==> config.mk <==
export PLATFORM = ihp-sg13g2
export DESIGN_NAME = icb_master
export DESIGN_NICKNAME = d
export VERILOG_FILES = /design/src/rtl/icb_master.sv
export SDC_FILE = /design/constraint.sdc
export NUM_CORES = 1
export LEC_CHECK = 0
export BUFFER_PORTS_ARGS = -buffer_cell sg13g2_buf_1
export CORE_MARGIN = 22
export CORE_UTILIZATION = 48
export DETAILED_ROUTE_END_ITERATION = 10
export PLACE_DENSITY = 0.93
export SYNTH_ARGS = -nofsm -noshare
export SYNTH_HDL_FRONTEND = slang
export SYNTH_SLANG_ARGS = --single-unit
==> constraint.sdc <==
create_clock -name clk -period 1.2 [get_ports clk]
set_input_delay 0.24 -clock clk [delete_from_list [all_inputs] [get_ports clk]]
set_output_delay 0.24 -clock clk [all_outputs]
set_load 0.03 [all_outputs]
==> src/rtl/icb_master.sv <==
// Single-outstanding ICB bus master: accepts one user request, issues it on the
// ICB command channel, waits for the response and reports a one-cycle completion.
`timescale 1ns/1ps
module icb_master #(
  parameter int ADDR_W      = 32,
  parameter int DATA_W      = 64,
  parameter int TIMEOUT_CYC = 255
) (
  input  logic                clk,
  input  logic                rst_n,
  input  logic                req_valid,
  output logic                req_ready,
  input  logic                req_read,
  input  logic [ADDR_W-1:0]   req_addr,
  input  logic [DATA_W-1:0]   req_wdata,
  input  logic [DATA_W/8-1:0] req_wmask,
  output logic                resp_valid,
  output logic [DATA_W-1:0]   resp_rdata,
  output logic                resp_err,
  output logic                resp_timeout,
  output logic                busy,
  output logic                icb_cmd_valid,
  input  logic                icb_cmd_ready,
  output logic                icb_cmd_read,
  output logic [ADDR_W-1:0]   icb_cmd_addr,
  output logic [DATA_W-1:0]   icb_cmd_wdata,
  output logic [DATA_W/8-1:0] icb_cmd_wmask,
  input  logic                icb_rsp_valid,
  output logic                icb_rsp_ready,
  input  logic [DATA_W-1:0]   icb_rsp_rdata,
  input  logic                icb_rsp_err
);

  localparam int          MASK_W   = DATA_W / 8;
  localparam logic [15:0] CNT_LAST = 16'(TIMEOUT_CYC - 1);
  localparam logic [15:0] CNT_MAX  = 16'hFFFF;

  typedef enum logic [1:0] {
    IDLE = 2'd0,
    CMD  = 2'd1,
    RSP  = 2'd2
  } state_t;

  state_t              r_state;
  state_t              w_state_nxt;
  logic [15:0]         r_wait_cnt;
  logic [15:0]         w_wait_cnt_nxt;
  logic                w_req_hs;
  logic                w_cmd_hs;
  logic                w_rsp_hs;
  logic                w_timeout;
  logic                w_done_ok;
  logic                w_done_to;

  logic                r_cmd_read;
  logic [ADDR_W-1:0]   r_cmd_addr;
  logic [DATA_W-1:0]   r_cmd_wdata;
  logic [MASK_W-1:0]   r_cmd_wmask;

  logic                r_resp_valid;
  logic [DATA_W-1:0]   r_resp_rdata;
  logic                r_resp_err;
  logic                r_resp_timeout;

  assign w_req_hs  = req_valid & (r_state == IDLE);
  assign w_cmd_hs  = icb_cmd_ready & (r_state == CMD);
  assign w_rsp_hs  = icb_rsp_valid & (r_state == RSP);
  // Timeout fires on the last of TIMEOUT_CYC cycles spent waiting in one phase.
  assign w_timeout = (r_wait_cnt >= CNT_LAST);

  // State register
  always_ff @(posedge clk or negedge rst_n) begin
    if (!rst_n) begin
      r_state    <= IDLE;
      r_wait_cnt <= 16'd0;
    end else begin
      r_state    <= w_state_nxt;
      r_wait_cnt <= w_wait_cnt_nxt;
    end
  end

  // Next-state, completion strobes and wait counter; handshakes win over timeout
  always_comb begin
    w_state_nxt    = r_state;
    w_done_ok      = 1'b0;
    w_done_to      = 1'b0;
    w_wait_cnt_nxt = r_wait_cnt;
    case (r_state)
      IDLE: begin
        if (w_req_hs) begin
          w_state_nxt = CMD;
        end else begin
          w_state_nxt = IDLE;
        end
      end
      CMD: begin
        if (w_cmd_hs) begin
          w_state_nxt = RSP;
        end else if (w_timeout) begin
          w_state_nxt = IDLE;
          w_done_to   = 1'b1;
        end else begin
          w_state_nxt = CMD;
        end
      end
      RSP: begin
        if (w_rsp_hs) begin
          w_state_nxt = IDLE;
          w_done_ok   = 1'b1;
        end else if (w_timeout) begin
          w_state_nxt = IDLE;
          w_done_to   = 1'b1;
        end else begin
          w_state_nxt = RSP;
        end
      end
      default: begin
        w_state_nxt = IDLE;
      end
    endcase

    if (w_state_nxt != r_state) begin
      w_wait_cnt_nxt = 16'd0;
    end else if (r_state == IDLE) begin
      w_wait_cnt_nxt = 16'd0;
    end else if (r_wait_cnt != CNT_MAX) begin
      w_wait_cnt_nxt = r_wait_cnt + 16'd1;
    end else begin
      w_wait_cnt_nxt = r_wait_cnt;
    end
  end

  // Command fields stay on the bus after the handshake: the responder decodes
  // its error status from the address it currently sees.
  always_ff @(posedge clk or negedge rst_n) begin
    if (!rst_n) begin
      r_cmd_read  <= 1'b0;
      r_cmd_addr  <= '0;
      r_cmd_wdata <= '0;
      r_cmd_wmask <= '0;
    end else if (w_req_hs) begin
      r_cmd_read  <= req_read;
      r_cmd_addr  <= req_addr;
      r_cmd_wdata <= req_wdata;
      r_cmd_wmask <= req_wmask;
    end else begin
      r_cmd_read  <= r_cmd_read;
      r_cmd_addr  <= r_cmd_addr;
      r_cmd_wdata <= r_cmd_wdata;
      r_cmd_wmask <= r_cmd_wmask;
    end
  end

  // Completion status, held until the next completion
  always_ff @(posedge clk or negedge rst_n) begin
    if (!rst_n) begin
      r_resp_valid   <= 1'b0;
      r_resp_rdata   <= '0;
      r_resp_err     <= 1'b0;
      r_resp_timeout <= 1'b0;
    end else begin
      r_resp_valid <= w_done_ok | w_done_to;
      if (w_done_ok) begin
        r_resp_err     <= icb_rsp_err;
        r_resp_timeout <= 1'b0;
        if (r_cmd_read) begin
          r_resp_rdata <= icb_rsp_rdata;
        end else begin
          r_resp_rdata <= r_resp_rdata;
        end
      end else if (w_done_to) begin
        r_resp_err     <= 1'b1;
        r_resp_timeout <= 1'b1;
      end else begin
        r_resp_err     <= r_resp_err;
        r_resp_timeout <= r_resp_timeout;
      end
    end
  end

  assign req_ready     = (r_state == IDLE);
  assign busy          = (r_state != IDLE);
  assign icb_cmd_valid = (r_state == CMD);
  assign icb_rsp_ready = (r_state == RSP);
  assign icb_cmd_read  = r_cmd_read;
  assign icb_cmd_addr  = r_cmd_addr;
  assign icb_cmd_wdata = r_cmd_wdata;
  assign icb_cmd_wmask = r_cmd_wmask;
  assign resp_valid    = r_resp_valid;
  assign resp_rdata    = r_resp_rdata;
  assign resp_err      = r_resp_err;
  assign resp_timeout  = r_resp_timeout;

endmodule

==> results of run 1 <==
worst max-delay path: stages (launching register included):
cell,delay (ps)
dfrbpq_1,190
nor2b_2,130
and2_2,130
and2_2,180
buf_8,120
buf_1,110
mux2_1,170
state kept, by name, summed over array words and instances, names as in the netlist:
register,count
icb_cmd_addr,32
r_wait_cnt,8
resp_valid,1
resp_err,1
icb_cmd_wmask,8
icb_cmd_wdata,64
resp_rdata,64
r_state,2
resp_timeout,1
icb_cmd_read,1
power groups by stage:
stage	combinational (uW)	sequential, uW	clock [uW]
final	7840	13100	5860
after global routing	8290	13400	6160
after CTS	7880	13100	5930
after detailed placement	7830	13100	0
after global placement	7720	13100	0
after floorplan	2800	15600	0
cells by family after synthesis:
family / count (synthesis) / share of synthesized area
and+or+nand+nor: 32 / 0.0218
buffers and inverters: 28 / 0.0468
muxes: 169 / 0.235
xor gates and xnor gates: 3 / 0.00333
DFF: 182 / 0.682
AOI/OAI and AO/OA: 14 / 0.0104
timing repair:
action                                 in CTS  in global routing
endpoints found under the hold margin       0                  0
setup buffers                               0                  4
gates resized for setup                     0                  5
setup endpoints to repair                   0                 32
synthesized netlist by cell type:
cell type    n  share of area
a21oi_1      8         0.0056
a221oi_1     1         0.0011
a22oi_1      2         0.0017
and2_1       2         0.0014
and2_2       2         0.0017
and3_1       2         0.0019
buf_1        2         0.0011
buf_16       7          0.024
buf_2        1        0.00069
buf_4        7         0.0078
buf_8        6          0.011
dfrbpq_1   182           0.68
inv_1        5         0.0021
mux2_1     165           0.23
mux2_2       4         0.0061
nand2_1      6         0.0033
nand2b_1     2         0.0014
nand3_1      2         0.0014
nand4_1      1        0.00083
nor2_1       9         0.0050
nor2b_2      2         0.0019
nor3_1       2         0.0014
o21ai_1      3         0.0021
or2_1        1        0.00069
or2_2        1        0.00083
xnor2_1      2         0.0022
xor2_1       1         0.0011
area by class of cell:
class,count,area (um^2)
clock inverter,10,54.4
fill,1139,9340
sequential,182,8920
inverter,5,27.2
multi-input combinational,218,3540
clock buffer,49,1500
timing repair buffer,429,3380
worst paths after layout:
path,startpoint,to,slack [ps]
max,r_state[1],resp_rdata[14],50
min,icb_rsp_err,resp_err,40
min in group asynchronous,rst_n,resp_rdata[13],220
max reg2reg,r_state[1],resp_rdata[14],50
min reg2reg,r_wait_cnt[7],r_wait_cnt[7],300
max in group asynchronous,rst_n,resp_rdata[35],500
layout by cell type, fill, tap and decap left out, drive strengths merged:
master and count:
inv 15, and2 4, a21oi 8, a221oi 1, buf 478, nand2 6
nor3 2, o21ai 3, nand3 2, nand2b 2, xnor2 2, or2 2
mux2 169, and3 2, nor2b 2, dfrbpq 182, nor2 9, a22oi 2
xor2 1, nand4 1
routing by layer:
layer	share of wire	GRT usage	wire [um]
Metal2	0.48	0.214	15200
Metal3	0.50	0.169	15900
Metal4	0.015	0	479
Metal5	0	0	0
metrics by stage:
step,cells,area (um^2),total power [uW],worst slack (ps),util
global route,893,17400,27800,-15.2,0.651
global placement,829,15800,20800,64.2,0.591
detailed placement,830,15800,21000,30.4,0.591
floorplan,428,13100,18400,10.0,-
CTS,889,17400,26900,14.6,0.649
finish,893,17400,26800,45.7,0.651
==> results.md, run 1 <==
- Die H: ~210 um
- Power share of the clock group: 0.218
- Max-fanout violation count: 1
- Tot GR Track Use: 0.0949
- Synth-to-Final Area Change: 33.3%
- Ant. Diodes: 0
- Seq pwr share: 0.489
- Iteration-0 DRC count of the detailed router: between 200 and 300
- Slew @ Worst Pin: around 230 ps
- H-tree depth: 5
- Die Width: about 210 um
- Clk root buf: buf_8
- Leak: 0.743 uW
- VDD IR-drop max: approximately 0.014 V
- Sequential-to-total area share from yosys stat: 0.682
- DRC: 0
- Net Switching: about 7600 uW
- DR vias: between 5000 and 6000
- Tmin final: around 1200 ps
- Switching share of power: 0.284
- Post-CTS Hold Fix Bufs: 0
- Gp weighted congestion: roughly 0.66
- Final setup violation count: 0
- IO Port Bufs: 350
- Vias per inst: 5.71
- Die area: 0.0437 mm^2
- Post-Syn Instances: 428
- Setup TNS: 0 ps
- Post-Syn Area: approximately 0.013 mm^2
- Final HPWL DP: approximately 26000 um
- Pre-antenna DRT Iters: 4
- Antenna-violating nets left: 0
- FP Rows: 43
- Top fanout value on the critical path: 8
- RSZ-0062 raised after global routing: yes
- Largest net degree at the start of global routing: 17
- CTS tree: built
- Share of layout cells above drive strength 1: 0.108
- Data arrival, critical path: 1400 ps
- Distinct cell type count after synthesis: 27
- Worst slew margin: 0.908
- Grt total ovfl: 0
- Syn_nets: about 600
- Critical path class: flip-flop to flip-flop
- PwrDens: approximately 1500 mW/mm^2
- FF-to-FF path depth: 6
- Endpoints failing hold: 0
- Final wirelength: 31600 um
- Initial Util: 0.488
- Max-slew violation count: 0
- CTS Buf Count: between 40 and 50
- Taps Inserted: 0
- Fin Clk Skew: around 6 ps
- CTS Buffer Depth: 3
- Initial antenna violation count: 0
- Ys Warns: 1
- CTS clk-pin slew, worst paths: approximately 30 ps
- Hold Path Depth: 3
- WL/cell: between 30 and 40 um
- Internal: around 19000 uW
- Hold slack: around 45 ps
- Syn_area_per_cell: around 30 um^2
- Period utilization: 0.962
- Fmax: slightly below 900 MHz
- Nets: 1060
- Worst Hold Class: input pin to flip-flop
- Clock sink total: ~180
- Synth Register Bits: approximately 180
- Gate power share: 0.292
- Failing checks: max-fanout violations
- Core ar.: between 0.02 and 0.03 mm^2
- Skew-Pair Late Insertion Delay: ~370 ps
- Setup crit start kind: flip-flop
- Ports: between 300 and 400
- Crit end category: flip-flop
- Max_cap viols: 0
- Outcome: finished, violations left
- Crit path required time: between 1000 and 1500 ps
- Vias in the first global route: 5646
- First-pass GRT wire length: about 46000 um
No activity file was read; power rests on OpenSTA's default activity.
==> run 2, diff against run 1 <==
CELL_PAD_IN_SITES_DETAIL_PLACEMENT = 0   (was not set)
CELL_PAD_IN_SITES_GLOBAL_PLACEMENT = 1   (was not set)
CORE_UTILIZATION = 39   (was 48)
PLACE_DENSITY = 0.92   (was 0.93)
SLEW_MARGIN = 0   (was not set)
==> run 2 against run 1 <==
Against the previous run:
- the run still ends with max-fanout violations unresolved
- total power is 0.42% higher
- core utilization is 12 points lower
- routed wire length is 4.0% lower
- hold slack better by 11 ps
- critical path depth is 4 lower
- critical path type is now flip-flop to output port
- largest cell class unchanged
- largest power group unchanged
- highest routed layer unchanged
==> results.md, run 2 (synthesis gave the netlist of run 1 again) <==
- Placed cell area: 0.0160 mm^2 (was 0.0158 mm^2)
- Taps Inserted: 0 (unchanged)
- Internal: 19400 uW (was 19200 uW)
- Skew-Pair Late Insertion Delay: 360 ps (was 370 ps)
- First-pass GRT wire length: 44000 um (was 45900 um)
- CTS Buffer Depth: 3 (unchanged)
- Core ar.: 0.0332 mm^2 (was 0.0268 mm^2)
- Period utilization: 0.942 (was 0.962)
- FP Rows: 48 (was 43)
- Tmin final: 1130 ps (was 1150 ps)
- Max_cap viols: 0 (unchanged)
- Ant. Diodes: 0 (unchanged)
- Max-slew violation count: 0 (unchanged)
- Gate power share: 0.298 (was 0.292)
- Outcome: finished, violations left (unchanged)
- Crit-path cells: or2_2 -> buf_1 (was nor2b_2 -> and2_2 -> and2_2 -> buf_8 -> buf_1 -> mux2_1)
- PwrDens: 1530 mW/mm^2 (was 1540 mW/mm^2)
- Grt total ovfl: 0 (unchanged)
- Slowest-stage cell, CP: dfrbpq_1 (unchanged)
- Share of layout cells above drive strength 1: 0.121 (was 0.108)
- Clk root buf: buf_8 (unchanged)
- Ports: 351 (unchanged)
- Slew @ Worst Pin: 230 ps (about the same)
- Worst slew margin: 0.908 (about the same)
- Gp weighted congestion: 0.636 (was 0.657)
- Clock sink total: 182 (unchanged)
- CTS tree: built (unchanged)
- H-tree depth: 5 (unchanged)
- Setup crit start kind: flip-flop (unchanged)
- Top fanout value on the critical path: 4 (was 8)
- WL/cell: 34.3 um (was 35.3 um)
- Synth-to-Final Area Change: 34.3% (was 33.3%)
- Hold slack: 56.3 ps (was 44.8 ps)
- Endpoints failing hold: 0 (unchanged)
- Seq pwr share: 0.484 (was 0.489)
- Switching share of power: 0.280 (was 0.284)
- Fin Clk Skew: 3.55 ps (was 5.86 ps)
- DRC: 0 (unchanged)
- Data arrival, critical path: 890 ps (was 1400 ps)
- DR vias: 4780 (was 5100)
- Die Width: 227 um (was 209 um)
- Leak: 1.12 uW (was 0.743 uW)
- Nets: 1051 (was 1060)
- Slowest stage delay, CP: 200 ps (was 190 ps)
- Failing checks: max-fanout violations (unchanged)
- Vias in the first global route: 5565 (was 5646)
- Design area: 0.0176 mm^2 (was 0.0174 mm^2)
- Tot GR Track Use: 0.0773 (was 0.0949)
- Most frequent cells in the layout: buf_1 (372), dfrbpq_1 (182), mux2_1 (165) (was buf_1 (391), dfrbpq_1 (182), mux2_1 (165))
- CTS Buf Count: 49 (unchanged)
- Vias per inst: 5.41 (was 5.71)
- Worst Hold Class: input pin to flip-flop (unchanged)
- VDD IR-drop max: 0.0233 V (was 0.0138 V)
- Power share of the clock group: 0.218 (about the same)
- CTS clk-pin slew, worst paths: 30 ps (about the same)
- Largest net degree at the start of global routing: 17 (unchanged)
- Initial Util: 0.394 (was 0.488)
- Finished Core Util: 0.529 (was 0.651)
- Pre-antenna DRT Iters: 4 (unchanged)
- Die H: 227 um (was 209 um)
- Final wirelength: 30300 um (was 31600 um)
- Net Switching: 7540 uW (was 7610 uW)
- Crit path required time: 960 ps (was 1450 ps)
- Antenna-violating nets left: 0 (unchanged)
- Initial antenna violation count: 0 (unchanged)
- Most common cell after layout, fill and taps aside: buf_1 (unchanged)
- Iteration-0 DRC count of the detailed router: 148 (was 267)
- Fmax: 885 MHz (was 866 MHz)
- Die area: 0.0515 mm^2 (was 0.0437 mm^2)
- Crit end category: output port (was flip-flop)
- IO Port Bufs: 350 (unchanged)
- Critical path class: flip-flop to output port (was flip-flop to flip-flop)
- Final HPWL DP: 25200 um (was 25600 um)
- Max-fanout violation count: 1 (unchanged)
- Final setup violation count: 0 (unchanged)
-- run 2: layer usage --
layer	wire, um	track usage	up-vias
Metal5	0	0	-
Metal1	-	-	2563
Metal4	62	0	0
Metal2	14400	0.169	2211
Metal3	15800	0.143	6
-- run 2: per-stage QoR --
step / worst slack [ps] / power (uW) / std cells / setup TNS [ps]
after floorplan: 10.0 / 18400 / 428 / 0
after global placement: 58.5 / 21000 / 824 / 0
after detailed placement: 18.4 / 21100 / 824 / 0
after CTS: 4.92 / 27100 / 883 / 0
after global routing: -0.580 / 28000 / 884 / -0.580
final: 69.9 / 26900 / 884 / 0
-- run 2: power by group through the flow --
stage | combinational (uW) | clock [uW] | sequential [uW]
finish | 8030 | 5860 | 13000
floorplan | 2800 | 0 | 15600
global placement | 7980 | 0 | 13000
detailed placement | 8050 | 0 | 13100
CTS | 8060 | 5950 | 13100
global route | 8480 | 6200 | 13300
-- run 2: area by class of cell --
| type | instances | area [um^2] |
|---|---|---|
| Fill cell | 1719 | 15600 |
| Sequential cell | 182 | 8920 |
| Multi-Input combinational cell | 218 | 3540 |
| Timing Repair Buffer | 420 | 3510 |
| Clock buffer | 49 | 1500 |
| Clock inverter | 10 | 54.4 |
| Inverter | 5 | 29.0 |
-- run 2: timing repair --
| action | in CTS | in global routing |
|---|---|---|
| gates resized for setup | 1 | 5 |
| setup endpoints to repair | 1 | 13 |
| pin swaps | 0 | 1 |
| gates cloned | 0 | 0 |
| hold buffers | 0 | 0 |
| setup buffers | 0 | 1 |
-- run 2: worst paths after layout --
kind / start / end / slack, ps / cells after the start
max reg2reg: r_state[1] / resp_rdata[46] / 100 / 6
min in group asynchronous: rst_n / icb_cmd_wdata[61] / 180 / 2
min reg2reg: resp_timeout / resp_timeout / 290 / 2
max in group asynchronous: rst_n / icb_cmd_wdata[48] / 630 / 4
max: r_state[0] / busy / 70 / 2
min: icb_rsp_err / resp_err / 60 / 3
-- run 2: critical path, delay by kind of cell, from the launching register on --
kind	cells	cell delay, ps
flops	1	200
buf+inv	1	160
simple gates	1	170
==> run 3, diff against run 2 <==
CORE_UTILIZATION = 35   (was 39)
PLACE_DENSITY = 0.88   (was 0.92)
clock period = 1 ns   (was 1.2 ns; I/O delays follow)
==> run 3 against run 2 <==
Against the previous run:
- the flow finishes with violations (max-fanout violations, negative setup slack)
- register-to-register slack worse by 190 ps
- sequential power up 21%
- core utilization up 2.5 points
- flip-flop and latch count unchanged
- sequential share of layout area down 6.7 points
==> results.md, run 3 (synthesis gave the netlist of run 1 again) <==
- Final setup violation count: 168 (was 0)
- Fmax: 918 MHz
- CTS tree: built (unchanged)
- FP Rows: 50 (was 48)
- Crit end category: flip-flop (was output port)
- Pre-antenna DRT Iters: 4 (unchanged)
- Initial antenna violation count: 0 (unchanged)
- Critical Path Start: r_state[0] (unchanged)
- Flop2flop setup slack: -90 ps (was 100 ps)
- Ant. Diodes: 0 (unchanged)
- Max-slew violation count: 0 (unchanged)
- Crit path to: resp_rdata[8] (was busy)
- Initial Util: 0.358 (was 0.394)
- Clock sink total: 182 (unchanged)
- Setup WS pre-CTS: -59.3 ps (was 18.4 ps)
- Slowest stage delay, CP: 180 ps (was 200 ps)
- Gp weighted congestion: 0.614 (was 0.636)
- Iteration-0 DRC count of the detailed router: 222 (was 148)
- DR vias: 5323 (was 4780)
- WL/cell: 34.7 um (was 34.3 um)
- Die Width: 237 um (was 227 um)
- Seq pwr share: 0.459 (was 0.484)
- R2r endpoint: resp_rdata[8] (was resp_rdata[46])
- Tmin final: 1090 ps
- Most common cell after layout, fill and taps aside: buf_1 (unchanged)
- Synth-to-Final Area Change: 54.7% (was 34.3%)
- Reg2reg start: r_state[0] (was r_state[1])
- Nets: 1156 (was 1051)
- CTS Buffer Depth: 3 (unchanged)
- CTS clk-pin slew, worst paths: 30 ps (about the same)
- DRC: 0 (unchanged)
- Failing checks: max-fanout violations, negative setup slack (was max-fanout violations)
- Final HPWL DP: 25200 um (about the same)
- # fillers: 1757 (was 1719)
- Largest net degree at the start of global routing: 17 (unchanged)
- Max_cap viols: 0 (unchanged)
- Period utilization: 1.09
- Skew-Pair Late Insertion Delay: 370 ps (was 360 ps)
- Final wirelength: 34300 um (was 30300 um)
- Layout Cells excl Fill: 989 (was 884)
- Endpoints failing hold: 0 (unchanged)
- Taps Inserted: 0 (unchanged)
- Total power: 34300 uW (was 26900 uW)
- Top fanout value on the critical path: 8 (was 4)
- Most frequent cells in the layout: buf_1 (370), dfrbpq_1 (180), mux2_1 (165) (was buf_1 (372), dfrbpq_1 (182), mux2_1 (165))
- Core ar.: 0.0365 mm^2 (was 0.0332 mm^2)
- RSZ-0062 raised after global routing: yes
- Clk root buf: buf_8 (unchanged)
- Data arrival, critical path: 1330 ps (was 890 ps)
- Crit-path cells: buf_1 -> nor2b_2 -> and2_2 -> and2_2 -> buf_16 -> buf_16 -> mux2_1 (was or2_2 -> buf_1)
- CTS Buf Count: 49 (unchanged)
- Net Switching: 9590 uW (was 7540 uW)
- Die H: 237 um (was 227 um)
- Placed cell area: 0.0162 mm^2 (was 0.0160 mm^2)
- Ports: 351 (unchanged)
- Internal: 24700 uW (was 19400 uW)
- FF-to-FF path depth: 7 (was 6)
- Grt total ovfl: 0 (unchanged)
- Fin Clk Skew: 6.73 ps (was 3.55 ps)
- Post-route worst setup slack: -88.8 ps (was 69.9 ps)
- Setup crit start kind: flip-flop (unchanged)
- Leak: 1.24 uW (was 1.12 uW)
- Design area: 0.0202 mm^2 (was 0.0176 mm^2)
- Crit path required time: 1240 ps (was 960 ps)
- Die area: 0.0563 mm^2 (was 0.0515 mm^2)
- Gate power share: 0.335 (was 0.298)
- Finished Core Util: 0.554 (was 0.529)
- Outcome: finished, violations left (unchanged)
- Share of layout cells above drive strength 1: 0.147 (was 0.121)
- Worst Hold Class: input pin to flip-flop (unchanged)
- Slew @ Worst Pin: 224 ps (was 230 ps)
- First-pass GRT wire length: 47400 um (was 44000 um)
- PwrDens: 1700 mW/mm^2 (was 1530 mW/mm^2)
- H-tree depth: 5 (unchanged)
- Critical path class: flip-flop to flip-flop (was flip-flop to output port)
- Inst Count DP: 841 (was 824)
- Worst slew margin: 0.911 (was 0.908)
- Max-fanout violation count: 1 (unchanged)
- Antenna-violating nets left: 0 (unchanged)
- VDD IR-drop max: 0.0310 V (was 0.0233 V)
- Switching share of power: 0.280 (about the same)
- Vias in the first global route: 5910 (was 5565)
- Power share of the clock group: 0.206 (was 0.218)
- IO Port Bufs: 350 (unchanged)
- Slowest-stage cell, CP: dfrbpq_2 (was dfrbpq_1)
- Vias per inst: 5.38 (was 5.41)
- Tot GR Track Use: 0.0768 (was 0.0773)
-- run 3: how the worst min path moves through the flow --
stage / cells past startpoint / slack, ps / endpoint / from
floorplan: 2 / 270 / r_wait_cnt[7] / r_wait_cnt[7]
global placement: 2 / 280 / resp_timeout / resp_timeout
detailed placement: 2 / 280 / resp_timeout / resp_timeout
CTS: 2 / 0.04 / icb_cmd_wdata[12] / req_wdata[12]
global route: 2 / 0.06 / icb_cmd_wdata[53] / req_wdata[53]
finish: 2 / 20 / icb_cmd_wdata[51] / req_wdata[51]
-- run 3: power by group through the flow --
stage,Clock (uW),Combinational [uW],Sequential (uW)
3_5_place_dp,0,9680,15700
4_1_cts,7150,11200,15700
5_1_grt,7460,12100,16100
3_3_place_gp,0,9620,15700
2_1_floorplan,0,3430,18700
6_report,7060,11500,15700
-- run 3: cell type report --
type / instances / area [um^2] / area share
sequential: 182 / 8920 / 0.441
inverter: 5 / 32.7 / 0.00162
timing repair buffer: 525 / 6150 / 0.304
multi-input combinational: 218 / 3550 / 0.176
clock inverter: 10 / 54.4 / 0.00269
clock buffer: 49 / 1500 / 0.0744
-- run 3: timing repair --
action	4_1_cts	5_1_grt
setup buffers	11	3
resized for setup	82	19
endpoints found under the hold margin	58	17
setup endpoints to repair	116	185
hold buffers	58	17
pin swaps	4	3
-- run 3: worst max-delay path, delay by kind of cell (launching register included) --
family                 cells  cell delay, ps
flip-flops                 1             180
buffers and inverters      3             270
multiplexers               1             170
AND/OR/NAND/NOR            3             340
-- run 3: through the flow --
| stage | setup TNS (ps) | hold WS (ps) |
|---|---|---|
| 6_report | -7830 | 23.2 |
| 5_1_grt | -17370 | 0.0628 |
| 4_1_cts | -7900 | 0.0445 |
| 3_5_place_dp | -2300 | 285 |
| 3_3_place_gp | -1410 | 284 |
| 2_1_floorplan | -10390 | 273 |
-- run 3: metal layers --
metal / part of all wire / GRT usage / wire length, um
Metal2: 0.51 / 0.177 / 17400
Metal3: 0.48 / 0.134 / 16500
Metal4: 0.014 / 0.000631 / 475
Metal5: 0 / 0 / 0
